**config.mk**
```make
export PLATFORM = asap7
export DESIGN_NAME = vga_timing_gen
export DESIGN_NICKNAME = d
export VERILOG_FILES = /design/src/rtl/vga_timing_gen.sv
export SDC_FILE = /design/constraint.sdc
export NUM_CORES = 1
export LEC_CHECK = 0
export ABC_CLOCK_PERIOD_IN_PS = 564
export BUFFER_PORTS_ARGS = -buffer_cell BUFx2_ASAP7_75t_R
export CAP_MARGIN = 20
export CORE_MARGIN = 1.2
export CORE_UTILIZATION = 30
export CORNER = WC
export DETAILED_ROUTE_END_ITERATION = 10
export SLEW_MARGIN = 20
export SYNTH_ARGS = -nofsm -noshare
export SYNTH_HDL_FRONTEND = slang
export SYNTH_SLANG_ARGS = --single-unit
```
**constraint.sdc**
```tcl
# times in ps, capacitances in fF
create_clock -name clk -period 564 [get_ports clk]
set_input_delay 28.2 -clock clk [delete_from_list [all_inputs] [get_ports clk]]
set_output_delay 28.2 -clock clk [all_outputs]
set_load 1 [all_outputs]
```
**src/rtl/vga_timing_gen.sv**
```systemverilog
// VGA raster timing generator: pixel-clock enable, horizontal/vertical
// counters, sync pulses, visible-area qualifier and line/frame start pulses.
// Every output is registered on the same edge as the counters, so sync,
// blanking and pulses all line up exactly with pix_x/pix_y.
module vga_timing_gen #(
    parameter int CLK_DIV  = 4,
    parameter int H_ACTIVE = 640,
    parameter int H_FP     = 16,
    parameter int H_SYNC   = 96,
    parameter int H_BP     = 48,
    parameter int V_ACTIVE = 480,
    parameter int V_FP     = 10,
    parameter int V_SYNC   = 2,
    parameter int V_BP     = 33,
    parameter int SYNC_POL = 0
) (
    input  logic       clk,
    input  logic       rst_n,
    output logic       pix_ce,
    output logic       hsync,
    output logic       vsync,
    output logic       rgbactive,
    output logic [9:0] pix_x,
    output logic [9:0] pix_y,
    output logic       line_start,
    output logic       frame_start
);

    localparam int H_TOTAL = H_ACTIVE + H_FP + H_SYNC + H_BP;
    localparam int V_TOTAL = V_ACTIVE + V_FP + V_SYNC + V_BP;
    localparam int DIV_W   = (CLK_DIV > 1) ? $clog2(CLK_DIV) : 1;

    localparam logic [DIV_W-1:0] DIV_LAST = DIV_W'(CLK_DIV - 1);
    localparam logic [9:0]       H_LAST   = 10'(H_TOTAL - 1);
    localparam logic [9:0]       V_LAST   = 10'(V_TOTAL - 1);

    // Decode bounds are one bit wider than the counters so that a sync pulse
    // ending exactly at a 1024 total cannot wrap to zero.
    localparam logic [10:0] H_ACT_END  = 11'(H_ACTIVE);
    localparam logic [10:0] H_SYNC_BEG = 11'(H_ACTIVE + H_FP);
    localparam logic [10:0] H_SYNC_END = 11'(H_ACTIVE + H_FP + H_SYNC);
    localparam logic [10:0] V_ACT_END  = 11'(V_ACTIVE);
    localparam logic [10:0] V_SYNC_BEG = 11'(V_ACTIVE + V_FP);
    localparam logic [10:0] V_SYNC_END = 11'(V_ACTIVE + V_FP + V_SYNC);

    localparam logic SYNC_LVL = (SYNC_POL != 0);

    // Reject geometries the 10-bit coordinate ports cannot represent.
    if (H_TOTAL > 1024 || V_TOTAL > 1024) begin : g_total_check
        $error("vga_timing_gen: H_TOTAL/V_TOTAL must not exceed 1024");
    end
    if (CLK_DIV < 1) begin : g_div_check
        $error("vga_timing_gen: CLK_DIV must be at least 1");
    end

    logic [DIV_W-1:0] div_q, div_d;
    logic [9:0]       hcount_q, hcount_d;
    logic [9:0]       vcount_q, vcount_d;
    logic             pix_ce_q, pix_ce_d;
    logic             hsync_q, hsync_d;
    logic             vsync_q, vsync_d;
    logic             active_q, active_d;
    logic             line_q, line_d;
    logic             frame_q, frame_d;
    logic             tick;
    logic             h_wrap;
    logic [10:0]      h_ext;
    logic [10:0]      v_ext;

    // Next-state: divider, counters and output decodes of the new position.
    // NOTE: every signal gets a default first so no path leaves it unassigned
    // and infers a latch.
    always_comb begin
        tick     = (div_q == DIV_LAST);
        div_d    = tick ? '0 : div_q + 1'b1;
        pix_ce_d = tick;
        hcount_d = hcount_q;
        vcount_d = vcount_q;
        hsync_d  = hsync_q;
        vsync_d  = vsync_q;
        active_d = active_q;
        line_d   = 1'b0;
        frame_d  = 1'b0;
        h_wrap   = (hcount_q == H_LAST);
        h_ext    = '0;
        v_ext    = '0;
        if (tick) begin
            hcount_d = h_wrap ? '0 : hcount_q + 10'd1;
            if (h_wrap) begin
                vcount_d = (vcount_q == V_LAST) ? '0 : vcount_q + 10'd1;
            end
            line_d   = h_wrap;
            frame_d  = h_wrap && (vcount_q == V_LAST);
            h_ext    = {1'b0, hcount_d};
            v_ext    = {1'b0, vcount_d};
            hsync_d  = (h_ext >= H_SYNC_BEG && h_ext < H_SYNC_END) ? SYNC_LVL : ~SYNC_LVL;
            vsync_d  = (v_ext >= V_SYNC_BEG && v_ext < V_SYNC_END) ? SYNC_LVL : ~SYNC_LVL;
            active_d = (h_ext < H_ACT_END) && (v_ext < V_ACT_END);
        end
    end

    // State register; reset parks the raster on the last position of a frame
    // so the first pix_ce after release starts a complete frame at (0,0).
    // NOTE: sequential state uses non-blocking assignments so every register
    // samples the pre-edge values regardless of statement order.
    always_ff @(posedge clk or negedge rst_n) begin
        if (!rst_n) begin
            div_q    <= '0;
            hcount_q <= H_LAST;
            vcount_q <= V_LAST;
            pix_ce_q <= 1'b0;
            hsync_q  <= ~SYNC_LVL;
            vsync_q  <= ~SYNC_LVL;
            active_q <= 1'b0;
            line_q   <= 1'b0;
            frame_q  <= 1'b0;
        end else begin
            div_q    <= div_d;
            hcount_q <= hcount_d;
            vcount_q <= vcount_d;
            pix_ce_q <= pix_ce_d;
            hsync_q  <= hsync_d;
            vsync_q  <= vsync_d;
            active_q <= active_d;
            line_q   <= line_d;
            frame_q  <= frame_d;
        end
    end

    assign pix_ce      = pix_ce_q;
    assign hsync       = hsync_q;
    assign vsync       = vsync_q;
    assign rgbactive   = active_q;
    assign pix_x       = hcount_q;
    assign pix_y       = vcount_q;
    assign line_start  = line_q;
    assign frame_start = frame_q;

endmodule
```
# Word level (Yosys, flattened, before mapping)
# Cells that the tools add are included.
[word_totals] reg_bits=28 inputBits=2 output_inout_bits=26 elab_cells=34
[op_classes] add_sub_neg=3 magnitude_cmp=6 n_eq_ne=3 mux=9 n_reduce_logical=4
[op_table] operator="10-bit 2-to-1 mux" n=4
[op_table] operator="10-bit by 1-bit adder with 10-bit output (second input constant)" n=2
[op_table] operator="10-bit == test (second input constant)" n=2
[op_table] operator="10-bit < comparator (second input constant)" n=2
[op_table] operator="10-bit by 9-bit < comparator with 1-bit output (second input constant)" n=2
[op_table] operator="10-bit >= comparator (second input constant)" n=1
[op_table] operator="10-bit by 9-bit >= comparator with 1-bit output (second input constant)" n=1
[op_table] operator="1-bit logical AND" n=4
[op_table] operator="1-bit 2-to-1 mux" n=4
[op_table] operator="2-bit by 1-bit adder with 2-bit output (second input constant)" n=1
[op_table] operator="2-bit == test (second input constant)" n=1
[op_table] operator="2-bit 2-to-1 mux" n=1

# Longest topological paths before layout
# Gate-level depths: netlist (run 1).
[logic_depth] ltp_word=7 mapped_depth=7 mapped_depth_nobuf=6

# Least setup slack after synthesis (run 1)
# OpenSTA, ideal clock, no wires.
[synth_path] path_type="register to register" start="register hcount_q[4], in the netlist pix_x[4]" end="register hsync_q, in the netlist hsync" setup_time_ps=37.3 arrival_ps=410.9 required_ps=526.7 setup_slack_ps=115.8 stages_incl_launch_ff=7 n_path_buf=1 period_less_slack_ps=448.2 path_cell_list="DFFASRHQNx1 OR5x1 BUFx2 OR3x1 OA211x2 AND5x1 AOI21x1"
[synth_via] elab_chain_cells=5 word_cells_on_any_way=7 cone_classes="add/sub: 1; order compare: 2; eq/ne: 1; mux: 2; reduce/logical: 1"
[synth_rtl] item="start, declared" line_no="57" source="logic [9:0] hcount_q, hcount_d;"
[synth_rtl] item="start signal, assigned" line_no="119" source="hcount_q <= hcount_d;"
[synth_rtl] item="10-bit by 1-bit adder with 10-bit output / 10-bit == test (equally long branches)" line_no="88, 84"
[synth_rtl] item="10-bit 2-to-1 mux (*)" line_no="88" source="hcount_d = h_wrap ? '0 : hcount_q + 10'd1;"
[synth_rtl] item="10-bit >= comparator / 10-bit < comparator (equally long branches)" line_no="96" source="hsync_d = (h_ext >= H_SYNC_BEG && h_ext < H_SYNC_END) ? SYNC_LVL : ~SYNC_LVL;"
[synth_rtl] item="1-bit logical AND (*)" line_no="96"
[synth_rtl] item="1-bit 2-to-1 mux (*)" line_no="96"
[synth_rtl] item="end signal, assigned" line_no="112" source="hsync_q <= ~SYNC_LVL;"
[synth_rtl] item="end signal, assigned" line_no="122" source="hsync_q <= hsync_d;"
[synth_rtl] item="end, declared" line_no="60" source="logic hsync_q, hsync_d;"
# Every way passes the cells marked *; elsewhere a longest branch is shown, timed or not.
# A chain may end at the register's enable or synchronous reset.

# Worst setup path in the final report (run 1)
[layout_path] start="register hcount_q[2], in the netlist pix_x[2]" end="register vcount_q[7], in the netlist pix_y[7]"
[layout_via] elab_chain_cells=3
[layout_rtl] item="10-bit == test" line_no="84" source="h_wrap = (hcount_q == H_LAST);"
[layout_rtl] item="10-bit 2-to-1 mux" line_no="89" source="if (h_wrap) begin"
[layout_rtl] item="10-bit 2-to-1 mux" line_no="87" source="if (tick) begin"
[layout_rtl] item="end signal, assigned" line_no="120" source="vcount_q <= vcount_d;"
[layout_rtl] item="end, declared" line_no="58" source="logic [9:0] vcount_q, vcount_d;"
# No other way between the ends. The select of a mux whose other input is x is not followed.

==> summary.md, run 1 <==
| Metric | Value |
|---|---|
| Status | complete, no violations |
| Die area | 132 um2 |
| DRT antenna net count | 0 |
| Clk buf depth | 2 |
| Core area | 80.4 um2 |
| Hold Buf Count CTS | 3 |
| M4 WL post-DR | 39 um |
| Starting Density | 31.0% |
| CTS clk-pin slew, worst paths | 80 ps |
| Peak clock frequency supported by timing | 2040 MHz |
| Worst-path maximum fanout | 8 |
| Setup Total Neg Slack | 0 ps |
| Largest net degree at the start of global routing | 27 |
| CTS tree | built |
| # clock sinks | 28 |
| # resized after CTS | 0 |
| Synth cell count leaders | DFFASRHQNx1, INVx1, OR3x1 |
| Syn Inst Count | 173 |
| N_diodes | 0 |
| Nets@finish | 234 |
| Cell Area, Synth | 24.9 um2 |
| #FFs+latches synth | 28 |
| Height of the chip | 11.5 um |
| Worst Tran Pin Value | 206 ps |
| Number of global-route vias before repair | 1,625 |
| Startpoint type of the worst setup path | register |
| Top post-synthesis cells by area | DFFASRHQNx1, XNOR2x2, INVx1, OR3x1, OR4x1 |
| Max-slew violations | 0 |
| Crit path DAT | 547 ps |
| Clock Skew | 11.0 ps |
| Pre-CTS setup slack | 82.4 ps |
| Kind of critical path | register to register |
| Drt pass-1 iters | 3 |
| H-tree depth | 1 |
| Critical Path Start | pix_x[2] |
| MaxCap Viol Count | 0 |
| Wl on M2 | 208 um |
| Final setup viols | 0 |
| Slew HR | 35.7% |
| Critical path data required time | 620 ps |
| Unrepaired setup endpoints after global routing | false |
| Final critical-path setup slack | 73.6 ps |
| Yosys warns | 1 |
| Asr flop ratio synth | 100% |
| R2R Path End | pix_y[7] |
| Tmin final | 490 ps |
| # port buffers | 27 |
| WL final | 489 um |
| Post-CTS setup buffer count | 0 |
| Flop-to-flop setup slack | 74 ps |
| Vias/cell | 5.98 |
| Period utilization | 86.9% |
| GRT Util Overall | 4.52% |
| Reg2Reg Depth | 5 |
| Peak supply drop | 0.886 mV |
| Critical Path Sink | pix_y[7] |
| Part of the Yosys area used for sequential elements | 42.6% |
| CTS root buffer | BUFx2 |
| R2R Path Start | pix_x[2] |
| Largest area contributor in the netlist | DFFASRHQNx1 |
| Layout cell share with drive strength beyond 1 | 35.5% |
| PwrDens | 1660 nW/um2 |
| Placer congestion estimate | 0.527 |
| Clock Latency Late Sink | 82 ps |
| Layout area overhead | 21.3% |
| Placed wire-length estimate | 366 um |
| Die W | 11.5 um |
| Ys flop type | DFFASRHQNx1 |
| Final hold vios | 0 |
| Share of the synthesized area in the top cell type | 42.6% |
| Floorplan row count | 33 |
| DRC | 0 |
| Path type of the worst min-delay path | primary input to asynchronous set/reset pin |
| Starting DRT DRC Count | 69 |
| # IOs | 28 |
| Pleak | 0.346 uW |
| Vias post-DR | 1,776 |
| DR WL/cell | 1.65 um |
| Crit. End Element | register |
| Syn Area/Cell | 0.144 um2 |
| Gr ovfl total | 0 |
| Cell variety after synth | 31 |
| CTS buffer count | 3 |
| M3 WL | 227 um |
| First-pass GRT wire length | 786 um |
through the flow:
step / hold slack, ps / utilization (%) / instances / power (uW) / area (um2)
2_1_floorplan: -14.6 / - / 200 / 30.0 / 26.1
3_3_place_gp: 80.5 / 36.9 / 290 / 31.1 / 29.7
3_5_place_dp: 81.1 / 36.9 / 290 / 31.2 / 29.7
4_1_cts: 17.2 / 37.6 / 297 / 50.5 / 30.2
5_1_grt: 16.6 / 37.6 / 297 / 52.1 / 30.2
6_report: 13.6 / 37.6 / 297 / 50.1 / 30.2
worst max-delay path, cell delays in order (launching register included):
cell and delay, ps:
DFFASRHQNx1 132, OR5x1 118, OR4x1 86, OR3x1 67, NOR2x1 23, XNOR2x2 37
where the power goes:
| part | switching, uW | internal (uW) |
|---|---|---|
| Sequential | 0 | 27.9 |
| Clock | 14.6 | 5.02 |
| Combinational | 1.98 | 0.286 |
how the worst min path moves through the flow:
stage,from,endpoint,slack (ps),depth (start not counted)
detailed placement,rst_n,pix_ce,81,1
finish,rst_n,pix_ce,14,3
global placement,rst_n,pix_ce,80,1
global route,rst_n,pix_ce,17,3
floorplan,rst_n,hsync,-15,0
CTS,rst_n,pix_ce,17,3
placed cells by master (no fill, tap or decap), drive strengths merged:
master     instances
OA211              3
AO21               7
NOR3               2
DFFASRHQN         28
OR5                4
AO22               1
AND2               9
NAND3              1
AO31               1
AND5               2
OA31               4
AND4               1
XOR2               1
OAI21              6
AOI21              3
NOR2               7
OA33               1
TIEHI             28
AO211              1
INV               29
OA21               6
AND3               3
OR3               12
OR2                6
XNOR2             12
OR4                9
NAND2              5
BUF               39
registers in the layout, summed over array words and instances, names as in the netlist:
signal       flops
pix_x           10
pix_y           10
rgbactive        1
vsync            1
line_start       1
hsync            1
pix_ce           1
div_q            2
frame_start      1
layout make-up:
cell class | count | area (um2)
Fill cell | 441 | 50.2
Multi-Input combinational cell | 107 | 12.3
Sequential cell | 28 | 10.6
Timing Repair Buffer | 36 | 2.62
Tap cell | 66 | 1.92
Inverter | 28 | 1.22
Tie cell | 28 | 1.22
Clock buffer | 3 | 0.219
Clock inverter | 1 | 0.0729
kinds of logic after synthesis:
| family | count (synthesis) | share of synthesized area [%] |
|---|---|---|
| flip-flops | 28 | 42.6 |
| AND/OR/NAND/NOR | 61 | 23.8 |
| XOR/XNOR | 13 | 8.49 |
| AO/OA/AOI/OAI | 33 | 17.0 |
| buffers and inverters | 37 | 7.85 |
| other | 1 | 0.176 |
metal layers:
| metal | up-vias | share of wire [%] | global-route usage (%) |
|---|---|---|---|
| M1 | 666 | - | - |
| M2 | 987 | 43 | 11.1 |
| M3 | 106 | 46 | 8.32 |
| M4 | 17 | 8.0 | 1.46 |
| M5 | 0 | 2.7 | 1.32 |
| M6 | 0 | 0 | 0 |
| M7 | - | 0 | 0 |
Note: power is estimated with default switching activity, not from simulation.
==> run 2: changes to the inputs <==
ABC_AREA = 1   (was not set)
==> run 2 against run 1 <==
Net effect: synthesized cell count up 21%; clock power up 15%; via count down 2.1%; register-to-register slack about the same; design area up 10%; flip-flop and latch count unchanged; core utilization down 0.76 points; first-iteration DRC count down 49%; total power up 6.1%; critical path type unchanged; critical endpoint unchanged; largest cell class unchanged; largest power group unchanged.
==> summary.md, run 2 <==
| Metric | Value |
|---|---|
| Status | complete, no violations |
| MaxCap Viol Count | 0 (unchanged) |
| Clock share of power | 42.6% (+3.4 points) |
| Drt pass-1 iters | 2 (-1) |
| Design Power | 53.1 uW (+6.1%) |
| DR WL/cell | 1.40 um (-15%) |
| Top post-synthesis cells by area | DFFASRHQNx1, NOR2x1, NAND2x1, XOR2x2, INVx1 |
| Crit path DAT | 543 ps (-4 ps) |
| # port buffers | 27 (unchanged) |
| # clock sinks | 28 (unchanged) |
| Sequential share of power | 52.5% (-3.2 points) |
| Worst Tran Pin Value | 198 ps (-7.34 ps) |
| Clock Latency Late Sink | 78 ps (-4 ps) |
| Critical path data required time | 617 ps (-3 ps) |
| Max-slew violations | 0 (unchanged) |
| DRT antenna net count | 0 (unchanged) |
| CTS buffer count | 3 (unchanged) |
| Setup Total Neg Slack | 0 ps (unchanged) |
| Syn Area/Cell | 0.133 um2 (-7.5%) |
| Clk buf depth | 2 (unchanged) |
| Logic gate share of total power | 4.9% (-0.2 points) |
| Final hold vios | 0 (unchanged) |
| Placer congestion estimate | 0.537 (+2.0%) |
| Syn Inst Count | 209 (+21%) |
| Hold Slack | 15.8 ps (+2.22 ps) |
| Most common cell after layout, fill and taps aside | NOR2x1 |
| H-tree depth | 1 (unchanged) |
| Core area | 90.3 um2 (+12%) |
| Ys flop type | DFFASRHQNx1 |
| Vias post-DR | 1,739 (-2.1%) |
| Starting Density | 30.8% (-0.19 points) |
| Final critical-path setup slack | 74.1 ps (+0.432 ps) |
| PwrDens | 1600 nW/um2 (-3.7%) |
| WL final | 471 um (-3.7%) |
| Switch Pwr | 15.6 uW (-5.8%) |
| Clock Skew | 9.40 ps (-1.60 ps) |
| #FFs+latches synth | 28 (unchanged) |
| Placed wire-length estimate | 378 um (+3.2%) |
| Asr flop ratio synth | 100% (unchanged) |
| Most common cell in the netlist | NOR2x1 |
| Fill cells | 472 (+7.0%) |
| Layout cell share with drive strength beyond 1 | 26.3% (-9.2 points) |
| Number of global-route vias before repair | 1,677 (+3.2%) |
| GRT Util Overall | 4.18% (-0.34 points) |
| Nets@finish | 269 (+15%) |
| Yosys warns | 1 (unchanged) |
| Peak supply drop | 0.690 mV (-22%) |
| First-pass GRT wire length | 803 um (+2.2%) |
| Cell variety after synth | 26 (-16%) |
| Synth cell count leaders | NOR2x1, INVx1, DFFASRHQNx1, NAND2x1, XOR2x2 |
| Worst-path maximum fanout | 10 (+2) |
| Period utilization | 86.9% (about the same) |
| Largest area contributor in the netlist | DFFASRHQNx1 |
| CTS clk-pin slew, worst paths | 74 ps (-6 ps) |
| Startpoint type of the worst setup path | register |
| Pre-CTS setup slack | 87.4 ps (+4.97 ps) |
| Crit. End Element | register |
| Gr ovfl total | 0 (unchanged) |
| Switching share of power | 29.4% (-3.7 points) |
| Final setup viols | 0 (unchanged) |
| Flop-to-flop setup slack | 74 ps (about the same) |
| Floorplan row count | 35 (+6.1%) |
| Layout area overhead | 19.5% |
| Largest net degree at the start of global routing | 26 (-3.7%) |
| Die W | 12.0 um (+4.5%) |
| Starting DRT DRC Count | 35 (-49%) |
| DRC | 0 (unchanged) |
| P_int | 37.1 uW (+12%) |
| Part of the Yosys area used for sequential elements | 38.2% (-4.5 points) |
| # IOs | 28 (unchanged) |
| Vias/cell | 5.18 (-13%) |
| Dpl cell area | 32.6 um2 (+10%) |
| Final Instance Area | 33.3 um2 (+10%) |
| CTS root buffer | BUFx2 |
| Pleak | 0.377 uW (+8.9%) |
| Cell Area, Synth | 27.8 um2 (+12%) |
| Tmin final | 490 ps (-0.432 ps) |
| Most frequent cells in the layout | NOR2x1, BUFx2, INVx1 |
| Unrepaired setup endpoints after global routing | false |
| Path type of the worst min-delay path | primary input to asynchronous set/reset pin |
| Peak clock frequency supported by timing | 2040 MHz (about the same) |
| Kind of critical path | register to register |
| CTS tree | built |
| Die area | 145 um2 (+9.2%) |
| N_diodes | 0 (unchanged) |
| Height of the chip | 12.0 um (+4.5%) |
| Share of the synthesized area in the top cell type | 38.2% (-4.5 points) |
| Slew HR | 38.0% (+2.3 points) |
[run 2: repair_timing]
| action | 4_1_cts | 5_1_grt |
|---|---|---|
| setup buffers | 0 | 0 |
| endpoints found under the hold margin | 16 | 0 |
| hold buffers | 3 | 0 |
| resized for setup | 0 | 0 |
[run 2: area by class of cell]
type,count,area [um2],share of cell area (%)
multi-input combinational,140,15.0,45.2
sequential,28,10.6,31.9
timing repair buffer,32,2.33,7.01
inverter,34,1.60,4.82
tie,28,1.22,3.68
clock buffer,4,0.394,1.18
tap,70,2.04,6.14
[run 2: power groups by stage]
stage,Combinational (uW),Sequential [uW],Clock (uW)
floorplan,1.14,28.9,0
global placement,2.28,28.9,0
detailed placement,2.29,28.9,0
CTS,2.58,27.9,23.5
global route,2.86,27.9,24.8
finish,2.59,27.9,22.6
[run 2: cell families after synthesis]
logic type      count (synthesis)  synth area share [%]
xor+xnor                       14                  8.07
compound gates                 30                  11.5
flops                          28                  38.2
buf+inv                        40                  7.60
simple gates                   96                  34.5
other cells                     1                 0.157
[run 2: through the flow]
step,cells,utilization [%]
2_1_floorplan,236,-
3_3_place_gp,329,36.1
3_5_place_dp,329,36.1
4_1_cts,336,36.8
5_1_grt,336,36.8
6_report,336,36.8
[run 2: path summary, 6_finish.rpt]
path / start / end / cells after the start
max in group asynchronous: rst_n / pix_y[5] / 4
max reg2reg: pix_x[5] / pix_y[7] / 9
max: pix_x[5] / pix_y[7] / 9
min in group clk: div_q[0] / div_q[0] / 0
min reg2reg: div_q[0] / div_q[0] / 0
min: rst_n / div_q[0] / 3
[run 2: critical path, cell delays in order, from the launching register on]
cell	delay, ps
DFFASRHQNx1	146
INVx5	32
NOR2x2	23
NAND2x2	27
NOR3x2	45
NAND2x2	53
NOR2x2	30
NAND2x1	30
NOR2x1	24
XOR2x2	54
[run 2: metal layers]
| layer | vias to the layer above | routed length [um] | track usage, % |
|---|---|---|---|
| M1 | 717 | - | - |
| M2 | 950 | 209 | 10.1 |
| M3 | 54 | 219 | 7.91 |
| M4 | 18 | 24 | 0.838 |
| M5 | 0 | 17 | 1.53 |
| M6 | 0 | 0 | 0 |
| M7 | - | 0 | 0 |
==> run 3: changes to the inputs <==
CORE_ASPECT_RATIO = 1.2   (was not set)
CORE_MARGIN = 0.75   (was 1.2)
==> run 3 against run 2 <==
Net effect: non-clock buffer count fell by 1; worst hold slack got worse by 12 ps; design area fell by 0.18%; largest power group unchanged.
==> summary.md, run 3 (synthesis results as in run 2) <==
| Metric | Value |
|---|---|
| Status | complete, no violations |
| CTS clk-pin slew, worst paths | 69 ps (-5 ps) |
| Critical path cell sequence | INVx5 -> NOR2x2 -> NAND2x2 -> NOR3x2 -> NAND2x2 -> NOR2x2 -> NAND2x1 -> NOR2x1 -> XOR2x2 |
| DRC | 0 (unchanged) |
| Peak clock frequency supported by timing | 2040 MHz (about the same) |
| Dpl cell area | 32.9 um2 (+0.80%) |
| H-tree depth | 1 (unchanged) |
| Hold Buf Count CTS | 1 (-2) |
| Crit-path max cell delay | 145 ps (-2 ps) |
| Core area | 89.8 um2 (-0.63%) |
| Tmin final | 490 ps (+0.0310 ps) |
| Clock Latency Late Sink | 78 ps (about the same) |
| Starting Density | 31.0% (+0.20 points) |
| M4 WL post-DR | 25 um (+4.2%) |
| Crit-path slowest cell | DFFASRHQNx1 |
| CTS root buffer | BUFx2 |
| Path type of the worst min-delay path | primary input to asynchronous set/reset pin |
| Setup Total Neg Slack | 0 ps (unchanged) |
| Crit. End Element | register |
| PwrDens | 1450 nW/um2 (-9.5%) |
| Wl on M2 | 193 um (-7.7%) |
| Clock Skew | 7.53 ps (-1.87 ps) |
| Worst-path maximum fanout | 10 (unchanged) |
| GRT Util Overall | 4.89% (+0.71 points) |
| N_diodes | 0 (unchanged) |
| Die area | 124 um2 (-14%) |
| CTS tree | built |
| Startpoint type of the worst setup path | register |
| Peak supply drop | 0.653 mV (-5.3%) |
| WL final | 465 um (-1.3%) |
| # IOs | 28 (unchanged) |
| Placed Cells | 336 (+2.1%) |
| Fill cells | 475 (+0.64%) |
| # clock sinks | 28 (unchanged) |
| # port buffers | 27 (unchanged) |
| Gr ovfl total | 0 (unchanged) |
| Die W | 10.3 um (-14%) |
| Pleak | 0.374 uW (-0.76%) |
| Slew HR | 27.9% (-10 points) |
| Floorplan row count | 38 (+8.6%) |
| Final setup viols | 0 (unchanged) |
| Post-CTS setup buffer count | 0 (unchanged) |
| Crit path DAT | 545 ps (+2 ps) |
| Non-Filler Instances | 340 (+1.2%) |
| Height of the chip | 12.0 um (+0.16%) |
| CTS buffer count | 3 (unchanged) |
| Period utilization | 86.9% (about the same) |
| Unrepaired setup endpoints after global routing | false |
| Post-layout util | 37.0% (+0.17 points) |
| Number of global-route vias before repair | 1,695 (+1.1%) |
| Layout cell share with drive strength beyond 1 | 25.8% (-0.56 points) |
| Clk buf depth | 2 (unchanged) |
| DRT antenna net count | 0 (unchanged) |
| Placed wire-length estimate | 370 um (-2.1%) |
| Most frequent cells in the layout | NOR2x1, BUFx2, INVx1 |
| Critical path data required time | 619 ps (+2 ps) |
| Starting DRT DRC Count | 55 (+57%) |
| Kind of critical path | register to register |
| Final hold vios | 0 (unchanged) |
| Worst Tran Pin Value | 231 ps (+32.4 ps) |
| Vias post-DR | 1,745 (+0.35%) |
| Most common cell after layout, fill and taps aside | NOR2x1 |
| DR WL/cell | 1.37 um (-2.4%) |
| Drt pass-1 iters | 3 (+1) |
| Vias/cell | 5.13 (-0.84%) |
| M3 WL | 230 um (+5.0%) |
| MaxCap Viol Count | 0 (unchanged) |
| Final Instance Area | 33.2 um2 (-0.18%) |
| Largest net degree at the start of global routing | 29 (+12%) |
| Max-slew violations | 0 (unchanged) |
| # resized after CTS | 0 (unchanged) |
| Layout area overhead | 19.3% |
| Placer congestion estimate | 0.528 (-1.7%) |
| Nets@finish | 268 (-0.37%) |
| First-pass GRT wire length | 787 um (-2.0%) |
run 3: cell types whose count changed in the layout (fill, tap and decap cells not counted):
cell	change
BUFx8	-1
BUFx3	+1
BUFx2	-2
run 3: layout make-up:
cell class	instances	area [um2]	share of cell area, %
Multi-Input combinational cell	140	15.0	45.3
Sequential cell	28	10.6	32.0
Tie cell	28	1.22	3.69
Clock buffer	3	0.219	0.659
Timing Repair Buffer	31	2.27	6.85
Inverter	34	1.60	4.83
Tap cell	76	2.22	6.68
run 3: power breakdown:
group	leakage, uW	total, uW	switching, uW	internal (uW)
clock network	0.00283	17.7	13.3	4.34
registers	0.0581	27.9	0	27.8
logic	0.313	2.44	1.98	0.145
total	0.374	48.0	15.3	32.3
run 3: metrics by stage:
stage	hold WS [ps]	worst slack (ps)	total power (uW)
floorplan	-14.6	109	30.0
global placement	81.7	88.0	31.2
detailed placement	82.7	82.3	31.2
CTS	2.98	70.7	48.8
global route	3.52	55.6	50.0
finish	3.72	74.0	48.0
run 3: worst max-delay path: cells and delay by family (launching register included):
| family | cells | cell delay, ps |
|---|---|---|
| XOR/XNOR | 1 | 53 |
| buffers and inverters | 1 | 32 |
| flip-flops | 1 | 145 |
| AND/OR/NAND/NOR | 7 | 233 |
run 3: final timing paths:
check | start | end | slack [ps] | cells after the start
worst min-delay path | rst_n | div_q[0] | 4 | 2
worst min register to register | div_q[0] | div_q[0] | 80 | 0
max in group asynchronous | rst_n | pix_y[9] | 452 | 2
worst max-delay path | pix_x[5] | pix_y[7] | 74 | 9
min in group clk | div_q[0] | div_q[0] | 80 | 0
worst max register to register | pix_x[5] | pix_y[7] | 74 | 9
run 3: layer usage:
metal  vias to the layer above  share of wire, %  GRT usage, %
M3                          65                49          9.67
M1                         714                 -             -
M4                          18               5.4          1.12
M7                           -                 0             0
M6                           0                 0             0
M5                           0               3.2          1.99
M2                         948                42          11.1
